`src/rtl/debounce_pulse.sv`:
```
// rtl/debounce_pulse.sv - per-channel level debouncer with registered rise/fall pulses
// Each channel runs an independent LOW/CHECK_HIGH/HIGH/CHECK_LOW FSM with its own run counter.
module debounce_pulse #(
  parameter int WIDTH         = 1,
  parameter int STABLE_CYCLES = 4
) (
  input  logic             clk,
  input  logic             reset,
  input  logic [WIDTH-1:0] sync_in,
  output logic [WIDTH-1:0] level,
  output logic [WIDTH-1:0] rise,
  output logic [WIDTH-1:0] fall,
  output logic             any_rise
);

  localparam int CW = (STABLE_CYCLES > 1) ? $clog2(STABLE_CYCLES) : 1;
  localparam logic [CW-1:0] LAST = CW'(STABLE_CYCLES - 1);

  typedef enum logic [1:0] {LOW, CHECK_HIGH, HIGH, CHECK_LOW} state_t;

  logic [WIDTH-1:0] rise_qual;

  for (genvar i = 0; i < WIDTH; i++) begin : g_ch
    state_t        state;
    logic [CW-1:0] count;
    logic          level_q;
    logic          rise_q;
    logic          fall_q;

    // Same qualifying condition the FSM uses to enter HIGH; feeds the shared any_rise register.
    assign rise_qual[i] = (state == CHECK_HIGH) && sync_in[i] && (count == LAST);

    always_ff @(posedge clk) begin
      if (!reset) begin
        state   <= LOW;
        count   <= '0;
        level_q <= 1'b0;
        rise_q  <= 1'b0;
        fall_q  <= 1'b0;
      end else begin
        rise_q <= 1'b0;
        fall_q <= 1'b0;
        case (state)
          LOW: begin
            if (sync_in[i]) begin
              state <= CHECK_HIGH;
              count <= CW'(1);
            end else begin
              count <= '0;
            end
          end
          CHECK_HIGH: begin
            if (!sync_in[i]) begin
              state <= LOW;
              count <= '0;
            end else if (count == LAST) begin
              state   <= HIGH;
              count   <= '0;
              level_q <= 1'b1;
              rise_q  <= 1'b1;
            end else begin
              count <= count + CW'(1);
            end
          end
          HIGH: begin
            if (!sync_in[i]) begin
              state <= CHECK_LOW;
              count <= CW'(1);
            end else begin
              count <= '0;
            end
          end
          CHECK_LOW: begin
            if (sync_in[i]) begin
              state <= HIGH;
              count <= '0;
            end else if (count == LAST) begin
              state   <= LOW;
              count   <= '0;
              level_q <= 1'b0;
              fall_q  <= 1'b1;
            end else begin
              count <= count + CW'(1);
            end
          end
          default: begin
            state   <= LOW;
            count   <= '0;
            level_q <= 1'b0;
          end
        endcase
      end
    end

    assign level[i] = level_q;
    assign rise[i]  = rise_q;
    assign fall[i]  = fall_q;
  end

  always_ff @(posedge clk) begin
    if (!reset) begin
      any_rise <= 1'b0;
    end else begin
      any_rise <= |rise_qual;
    end
  end

endmodule

```
`config.mk`:
```
export PLATFORM = asap7
export DESIGN_NAME = debounce_pulse
export DESIGN_NICKNAME = d
export VERILOG_FILES = /design/src/rtl/debounce_pulse.sv
export SDC_FILE = /design/constraint.sdc
export NUM_CORES = 1
export LEC_CHECK = 0
export ABC_AREA = 1
export CAP_MARGIN = 20
export CORE_AREA = 1 1 5.1 5.3
export CORNER = WC
export DETAILED_ROUTE_END_ITERATION = 7
export DIE_AREA = 0 0 6.1 6.3
export DONT_BUFFER_PORTS = 1
export PLACE_DENSITY_LB_ADDON = 0.08
export SLEW_MARGIN = 20
export SYNTH_ARGS = -nofsm -noshare
export SYNTH_HDL_FRONTEND = slang
export SYNTH_SLANG_ARGS = --single-unit
```
`constraint.sdc`:
```
# times in ps, capacitances in fF
create_clock -name clk -period 610 [get_ports clk]
set_clock_uncertainty 15 [all_clocks]
set_input_delay 0 -clock clk [delete_from_list [all_inputs] [get_ports clk]]
set_output_delay 0 -clock clk [all_outputs]
set_load 0.5 [all_outputs]
```
==> metrics.txt, run 1 <==
status finished, final reports clean; nets@finish 55; critical setup path kind reg2reg; crit path time final 289.5 ps; synth top area cells DFFHQNx1 43%, NAND2x2 11%, NOR2x1 9.7%, INVx1 6.4%, NOR2x2 5.4%; # DRC 0; CTS max path bufs 2; CORE AREA 16.40 um2; DR vias/cell 3.763; Seq/Total Area, Yosys 42.90%; Slew Limit Fails 0; Syn Area/Cell 0.1360 um2; Ys Warns 1; die width 6.100 um; crit path DAT 315 ps; Final period util 47.46%; IO buf count 0; Multi-input gate area 2.552 um2; CTS tree built; first-pass GRT wire length 125 um; pwr/cell area 3153 mW/mm2; Setup TNS 0 ps; vias in the first global route 337; post-detail-place hpwl 58.80 um; worst-margin pin slew 101.8 ps; Reg area 2.333 um2; fillers 93; Std-Cell Rows 15; Syn Inst Count 40; Total GRT Usage 2.731%; clock insertion delay at the later pin of the skew report 54 ps; Num Clock Sinks 8; synthesized cell area 5.438 um2; post-synth top area share 42.90%; Clock Pin Slew Worst Setup and Hold Paths 24 ps; DR vias 301; Netlist cell types 13; Root Buffer BUFx2; Cell Area, Placed 6.313 um2; Final Cell Area 7.042 um2; ANT nets after route 0; Worst Path Max Fanout 4; leakage 74.85 nW; final hold vios 0; startpoint types flip-flop; n_diodes 0; initial core utilization 33.15%; drt wl/cell 0.8125 um; most frequent cells in the layout 10 x BUFx2, 8 x INVx1, 8 x DFFHQNx1; worst vdd ir 0.0008861 V; RSZ-0062 raised after global routing no; die area 38.43 um2; slew margin rel. 68.20%; share of cells above drive strength 1 44.00%; CTS resizes 0; CTS buffer count 3; fmax 3.454 GHz; Synth Register Bits 8; Pre-Repair DR Iteration Count 2; I/O pins 7; Max-cap violations 0; Die Y 6.300 um; Post-Syn Nets 43; Min-Delay Path Class in2reg; CP required 635 ps; DRT iter0 DRCs 9; Setup Viol. Count Final 0; total congestion overflow 0; routability cong. 0.4752; WL final 65 um; post-synth top area cell DFFHQNx1; Worst Setup End Kind flip-flop; commonest non-fill, non-tap cell in the layout BUFx2; area delta synth->final 29.50%; H-tree levels 1; largest net degree at the start of global routing 5
through the flow:
step / hold slack, ps / util (%) / power (mW) / setup WS, ps / cells
floorplan: -12.30 / - / 0.01425 / 348.1 / 40
global placement: -11.84 / 38.49 / 0.01432 / 339.5 / 70
detailed placement: -11.03 / 38.49 / 0.01434 / 335.9 / 70
CTS: 5.411 / 42.93 / 0.02229 / 317.7 / 80
global route: 5.074 / 42.93 / 0.02294 / 307.9 / 80
finish: 5.338 / 42.93 / 0.02221 / 320.5 / 80
Yosys cell counts (all sizes together):
master,n
AO21,1
DFFHQN,8
INV,11
NAND2,7
NOR2,8
NOR3,2
OA21,1
OAI21,2
worst paths after layout:
path | endpoint | startpoint | slack (ps) | cells after the start
worst min register to register | level | level | 91 | 3
worst max register to register | g_ch[0].state[1] | g_ch[0].count[0] | 320 | 5
worst min-delay path | g_ch[0].state[1] | sync_in | 5 | 4
worst max-delay path | g_ch[0].state[1] | g_ch[0].count[0] | 320 | 5
worst max-delay path: stages (launching register included):
cell and delay, ps:
DFFHQNx1 118, NOR2x2 39, NAND2x2 32, NOR2x1 29
NOR2x2 17, BUFx2 25
registers in the layout (all words and copies together) (netlist names):
register and count:
g_ch.count 2, g_ch.state 2, any_rise 1, fall 1
level 1, rise 1
per-layer routing:
layer	global-route usage [%]	wire length [um]	part of all wire (%)	vias up
M2	4.197	20	31	150
M1	-	-	-	134
M7	0	0	0	-
M6	0	0	0	0
M4	1.950	6	9.2	6
M5	2.394	4	6.2	2
M3	5.045	33	51	9
cell type report:
cell class              count  share of cell area [%]
flip-flops and latches      8                   33.13
clock buffers               3                   3.106
multi-input cells          21                   36.23
repair buffers              7                   7.246
inverters                  11                   7.867
well taps                  30                   12.42
cells by family (layout without fill, tap and decap cells):
kind of cell / after synthesis / in the layout / synth area share [%]
compound gates: 4 / 4 / 8.043
buf+inv: 11 / 21 / 10.19
flops: 8 / 8 / 42.90
simple gates: 17 / 17 / 38.87
report_power, final:
group	total, mW	switching [mW]	internal [mW]
registers	0.0128	0.000405	0.0124
clock network	0.00778	0.00387	0.00390
logic	0.00160	0.000881	0.000670
repair_timing:
item                      CTS  global route
hold buffers                7             0
setup buffers               0             0
hold endpoints to repair    8             0
Note: power is estimated with default switching activity, not from simulation.
==> inputs of run 2 (changes only) <==
clock period = 260 ps   (was 610 ps; I/O delays follow)
==> run 2 against run 1 <==
Wire length increased by 11%. Worst setup slack got worse by 310 ps. Non-clock buffer count increased by 4. Flip-flop and latch count unchanged. Combinational power increased to 3.5 times the previous value. Critical path depth decreased by 1.
==> metrics.txt, run 2 (same netlist as run 1, synthesis figures left out) <==
DR vias 319 (+6.0%); CTS tree built; initial core utilization 33.15% (unchanged); Max-cap violations 0 (unchanged); CORE AREA 16.40 um2 (unchanged); crit path time final 247.3 ps (-42.23 ps); H-tree levels 1 (unchanged); cell breakdown of the critical path BUFx6f, NOR3x2, NAND2x2, NAND2x2; nets@finish 59 (+7.3%); Clock Pin Slew Worst Setup and Hold Paths 23 ps (about the same); RSZ-0062 raised after global routing no; startpoint types flip-flop; pwr/cell area 7072 mW/mm2 (+120%); worst-margin pin slew 71.65 ps (-30.12 ps); Reg power frac 55.6% (-2.2 points); commonest non-fill, non-tap cell in the layout BUFx2; Setup Fix Bufs, Post-CTS 0 (unchanged); combinational power share 10.5% (+3.3 points); switching portion of total power 22.94% (-0.30 points); P_sw 12.25 uW (+140%); die width 6.100 um (unchanged); slowest stage delay, CP 98 ps (-19 ps); clock insertion delay at the later pin of the skew report 54 ps (about the same); IO buf count 0 (unchanged); share of cells above drive strength 1 48.15% (+4.1 points); n_diodes 0 (unchanged); # DRC 0 (unchanged); Setup Viol. Count Final 0 (unchanged); Root Buffer BUFx2; Worst Path Max Fanout 3 (-1); DR vias/cell 3.798 (+0.93%); worst slack, placed 8.829 ps (-327.1 ps); area delta synth->final 38.88%; final core utilization 46.04% (+3.1 points); I/O pins 7 (unchanged); fmax 4.044 GHz (+17%); most frequent cells in the layout 11 x BUFx2, 8 x INVx1, 8 x DFFHQNx1; Setup TNS 0 ps (unchanged); DRT iter0 DRCs 0 (-9); crit path DAT 267 ps (-47 ps); fillers 102 (+9.7%); Pre-Repair DR Iteration Count 1 (-1); WL final 72 um (+11%); CTS buffer count 3 (unchanged); drt wl/cell 0.8571 um (+5.5%); first-pass GRT wire length 128 um (+2.4%); CTS max path bufs 2 (unchanged); CP required 280 ps (-355 ps); final hold vios 0 (unchanged); crit-path most repeated cell NAND2x2; Total GRT Usage 2.925% (+0.19 points); status finished, final reports clean; ANT nets after route 0 (unchanged); die area 38.43 um2 (unchanged); worst vdd ir 0.001487 V (+68%); total congestion overflow 0 (unchanged); leakage 85.57 nW (+14%); Largest regs g_ch.count (2), g_ch.state (2); Worst Setup End Kind flip-flop; slew margin rel. 77.61% (+9.4 points); routability cong. 0.4738 (-0.29%); Reg area 2.333 um2 (unchanged); Final period util 95.11% (+48 points); Multi-input gate area 2.552 um2 (unchanged); critical setup path kind reg2reg; clock power share 33.8% (-1.2 points); Pint 41.07 uW (+140%); post-detail-place hpwl 61.50 um (+4.6%); Setup WS post-layout 12.72 ps (-307.8 ps); Worst path slowest cell DFFHQNx1; vias in the first global route 344 (+2.1%); Die Y 6.300 um (unchanged); Min-Delay Path Class in2reg; Slew Limit Fails 0 (unchanged); Num Clock Sinks 8 (unchanged); Std-Cell Rows 15 (unchanged); largest net degree at the start of global routing 5 (unchanged); WHS 5.452 ps (+0.1138 ps)
==> run 2: changes by cell type in the layout (fill, tap and decap cells not counted) <==
cell,delta
BUFx6f,+3
BUFx2,+1
==> run 2: power groups by stage <==
stage,Combinational (mW),Clock [mW],Sequential (mW)
after CTS,0.00566,0.0184,0.0297
after global placement,0.00408,0,0.0306
after floorplan,0.00241,0,0.0309
after detailed placement,0.00413,0,0.0306
after global routing,0.00586,0.0195,0.0297
final,0.00562,0.0181,0.0297
==> run 2: final timing paths <==
path	from	endpoint	depth (start not counted)	slack (ps)
min	sync_in	g_ch[0].state[1]	4	5
max reg2reg	g_ch[0].count[0]	level	4	13
max	g_ch[0].count[0]	level	4	13
min reg2reg	level	level	3	90
==> run 2: worst max-delay path: cells and delay by family (launching register included) <==
family / cells / cell delay (ps)
flops: 1 / 98
simple gates: 3 / 72
buf+inv: 1 / 41
==> run 2: metal layers <==
layer | GRT usage [%] | up-vias | wire [um]
M7 | 0 | - | 0
M6 | 0 | 0 | 0
M5 | 2.720 | 0 | 5
M4 | 2.179 | 7 | 6
M3 | 5.207 | 10 | 35
M2 | 4.513 | 159 | 24
M1 | - | 143 | -
==> run 2: layout make-up <==
class | instances | share of cell area [%]
well taps | 30 | 11.58
inverters | 11 | 7.336
clock buffers | 3 | 2.896
flip-flops and latches | 8 | 30.89
multi-input cells | 21 | 33.78
repair buffers | 11 | 13.51
==> run 2: stage by stage <==
step                instance area (um2)  power (mW)  std cells
global route                      7.552     0.05511         84
detailed placement                6.823     0.03476         74
global placement                  6.823     0.03470         74
finish                            7.552     0.05341         84
floorplan                         5.438     0.03334         40
CTS                               7.552     0.05376         84
==> run 2: what timing repair did <==
action | CTS | global route
gates resized for setup | 0 | 0
hold buffers | 7 | 0
endpoints found under the hold margin | 8 | 0
setup endpoints to repair | 0 | 0
==> inputs of run 3 (changes only) <==
PLACE_DENSITY = 0.55   (was unset)
PLACE_DENSITY_LB_ADDON = unset   (was 0.08)
clock period = 270 ps   (was 260 ps; I/O delays follow)
==> run 3 against run 2 <==
Non-clock buffer count is 1 lower. Final cell count is 1.2% lower. Core utilization fell by 1.8 points. Flip-flop and latch count unchanged. Worst setup slack improved by 1.6 ps. Clock power is 5% lower. Sequential share of layout area grew 1.2 points. Global-route usage down 0.23 points. Wire length fell by 6.9%. First-iteration DRC count increased by 1. Register-to-register slack gained 2 ps.
==> metrics.txt, run 3 (same netlist as run 1, synthesis figures left out) <==
slowest stage delay, CP 95 ps (-3 ps); die area 38.43 um2 (unchanged); reg2reg setup slack 14 ps (+2 ps); Total GRT Usage 2.693% (-0.23 points); clock insertion delay at the later pin of the skew report 54 ps (about the same); IO buf count 0 (unchanged); nets@finish 58 (-1.7%); initial core utilization 33.15% (unchanged); critical setup path kind reg2reg; WL final 67 um (-6.9%); RR Endpoint level; Root Buffer BUFx2; largest net degree at the start of global routing 5 (unchanged); drt wl/cell 0.8072 um (-5.8%); Worst Hold Endpoint g_ch[0].state[1]; Routed M2 length 20 um (-17%); die width 6.100 um (unchanged); Max-cap violations 0 (unchanged); crit-path most repeated cell NAND2x2; CORE AREA 16.40 um2 (unchanged); switching portion of total power 22.83% (-0.11 points); Final Cell Area 7.261 um2 (-3.9%); total congestion overflow 0 (unchanged); # DRC 0 (unchanged); routed length on M3 36 um (+2.9%); Pre-Repair DR Iteration Count 2 (+1); CP required 290 ps (+10 ps); Reg power frac 56.4% (+0.8 points); Std-Cell Rows 15 (unchanged); Clock Pin Slew Worst Setup and Hold Paths 22 ps (about the same); DRT iter0 DRCs 1 (+1); Setup TNS 0 ps (unchanged); Worst R2R Path Depth 4 (unchanged); crit path time final 255.6 ps (+8.364 ps); Worst Setup End Kind flip-flop; crit path from g_ch[0].count[0]; CTS resizes 0 (unchanged); HP Start sync_in; clock power share 34.1% (+0.3 points); fmax 3.912 GHz (-3.3%); RR Startpoint g_ch[0].count[0]; Worst Path Max Fanout 3 (unchanged); area delta synth->final 33.52%; most frequent cells in the layout 13 x BUFx2, 8 x INVx1, 8 x DFFHQNx1; first-pass GRT wire length 120 um (-6.3%); leakage 76.51 nW (-11%); cell breakdown of the critical path BUFx2, NOR3x2, NAND2x2, NAND2x2; post-detail-place hpwl 59.50 um (-3.3%); DR vias 301 (-5.6%); final hold vios 0 (unchanged); slew margin rel. 81.28% (+3.7 points); CTS tree built; I/O pins 7 (unchanged); share of cells above drive strength 1 47.17% (-0.98 points); RSZ-0062 raised after global routing no; n_diodes 0 (unchanged); worst vdd ir 0.001047 V (-30%); Hold Crit Depth 4 (unchanged); Cell Area, Placed 6.532 um2 (-4.3%); ANT nets after route 0 (unchanged); Largest regs g_ch.count (2), g_ch.state (2); Setup Viol. Count Final 0 (unchanged); Num Clock Sinks 8 (unchanged); commonest non-fill, non-tap cell in the layout BUFx2; crit path DAT 276 ps (+8 ps); H-tree levels 1 (unchanged); Slew Limit Fails 0 (unchanged); Pint 38.94 uW (-5.2%); status finished, final reports clean; combinational power share 9.5% (-1.0 points); startpoint types flip-flop; Final period util 94.68% (-0.42 points); DR vias/cell 3.627 (-4.5%); P_sw 11.55 uW (-5.8%); M4 WL 6 um (unchanged); vias in the first global route 349 (+1.5%); Die Y 6.300 um (unchanged); worst-margin pin slew 59.90 ps (-11.75 ps); routability cong. 0.4660 (-1.6%); CTS max path bufs 2 (unchanged); CTS buffer count 3 (unchanged); pwr/cell area 6964 mW/mm2 (-1.5%); Worst path slowest cell DFFHQNx1; Min-Delay Path Class in2reg
-- run 3: final cells by class --
type / count / area (um2)
sequential: 8 / 2.333
clock buffer: 3 / 0.2187
multi-input combinational: 21 / 2.552
timing repair buffer: 10 / 0.7290
inverter: 11 / 0.5540
fill: 88 / 9.142
tap: 30 / 0.8748
-- run 3: how the worst max path moves through the flow --
stage	to	slack, ps
3_5_place_dp	level	10
6_report	level	14
5_1_grt	level	7
3_3_place_gp	level	15
2_1_floorplan	g_ch[0].state[1]	8
4_1_cts	level	12
-- run 3: timing repair --
action	4_1_cts	5_1_grt
setup buffers	0	0
endpoints found under the hold margin	8	0
hold buffers	7	0
-- run 3: per-layer routing --
metal	global-route usage (%)	share of wire [%]
M5	1.850	4.5
M2	3.582	30
M7	0	0
M4	2.294	9.0
M6	0	0
M3	5.533	54
-- run 3: power by group through the flow --
stage,sequential [mW],clock (mW),combinational (mW)
after global routing,0.0285,0.0186,0.00507
after CTS,0.0285,0.0175,0.00485
after detailed placement,0.0294,0,0.00335
after global placement,0.0294,0,0.00327
final,0.0285,0.0172,0.00481
after floorplan,0.0298,0,0.00232
-- run 3: worst max-delay path, delay by kind of cell (launching register included) --
family	cells	cell delay [ps]
DFF	1	95
and+or+nand+nor	3	74
buffers and inverters	1	51
-- run 3: metrics by stage --
step | hold WS (ps) | cells | utilization (%) | total power, mW | worst slack (ps)
2_1_floorplan | -12.30 | 40 | - | 0.03211 | 8.057
3_3_place_gp | -11.61 | 73 | 39.82 | 0.03262 | 15.14
3_5_place_dp | -11.00 | 73 | 39.82 | 0.03273 | 10.48
4_1_cts | 7.782 | 83 | 44.27 | 0.05084 | 12.50
5_1_grt | 6.916 | 83 | 44.27 | 0.05221 | 6.847
6_report | 8.024 | 83 | 44.27 | 0.05056 | 14.36
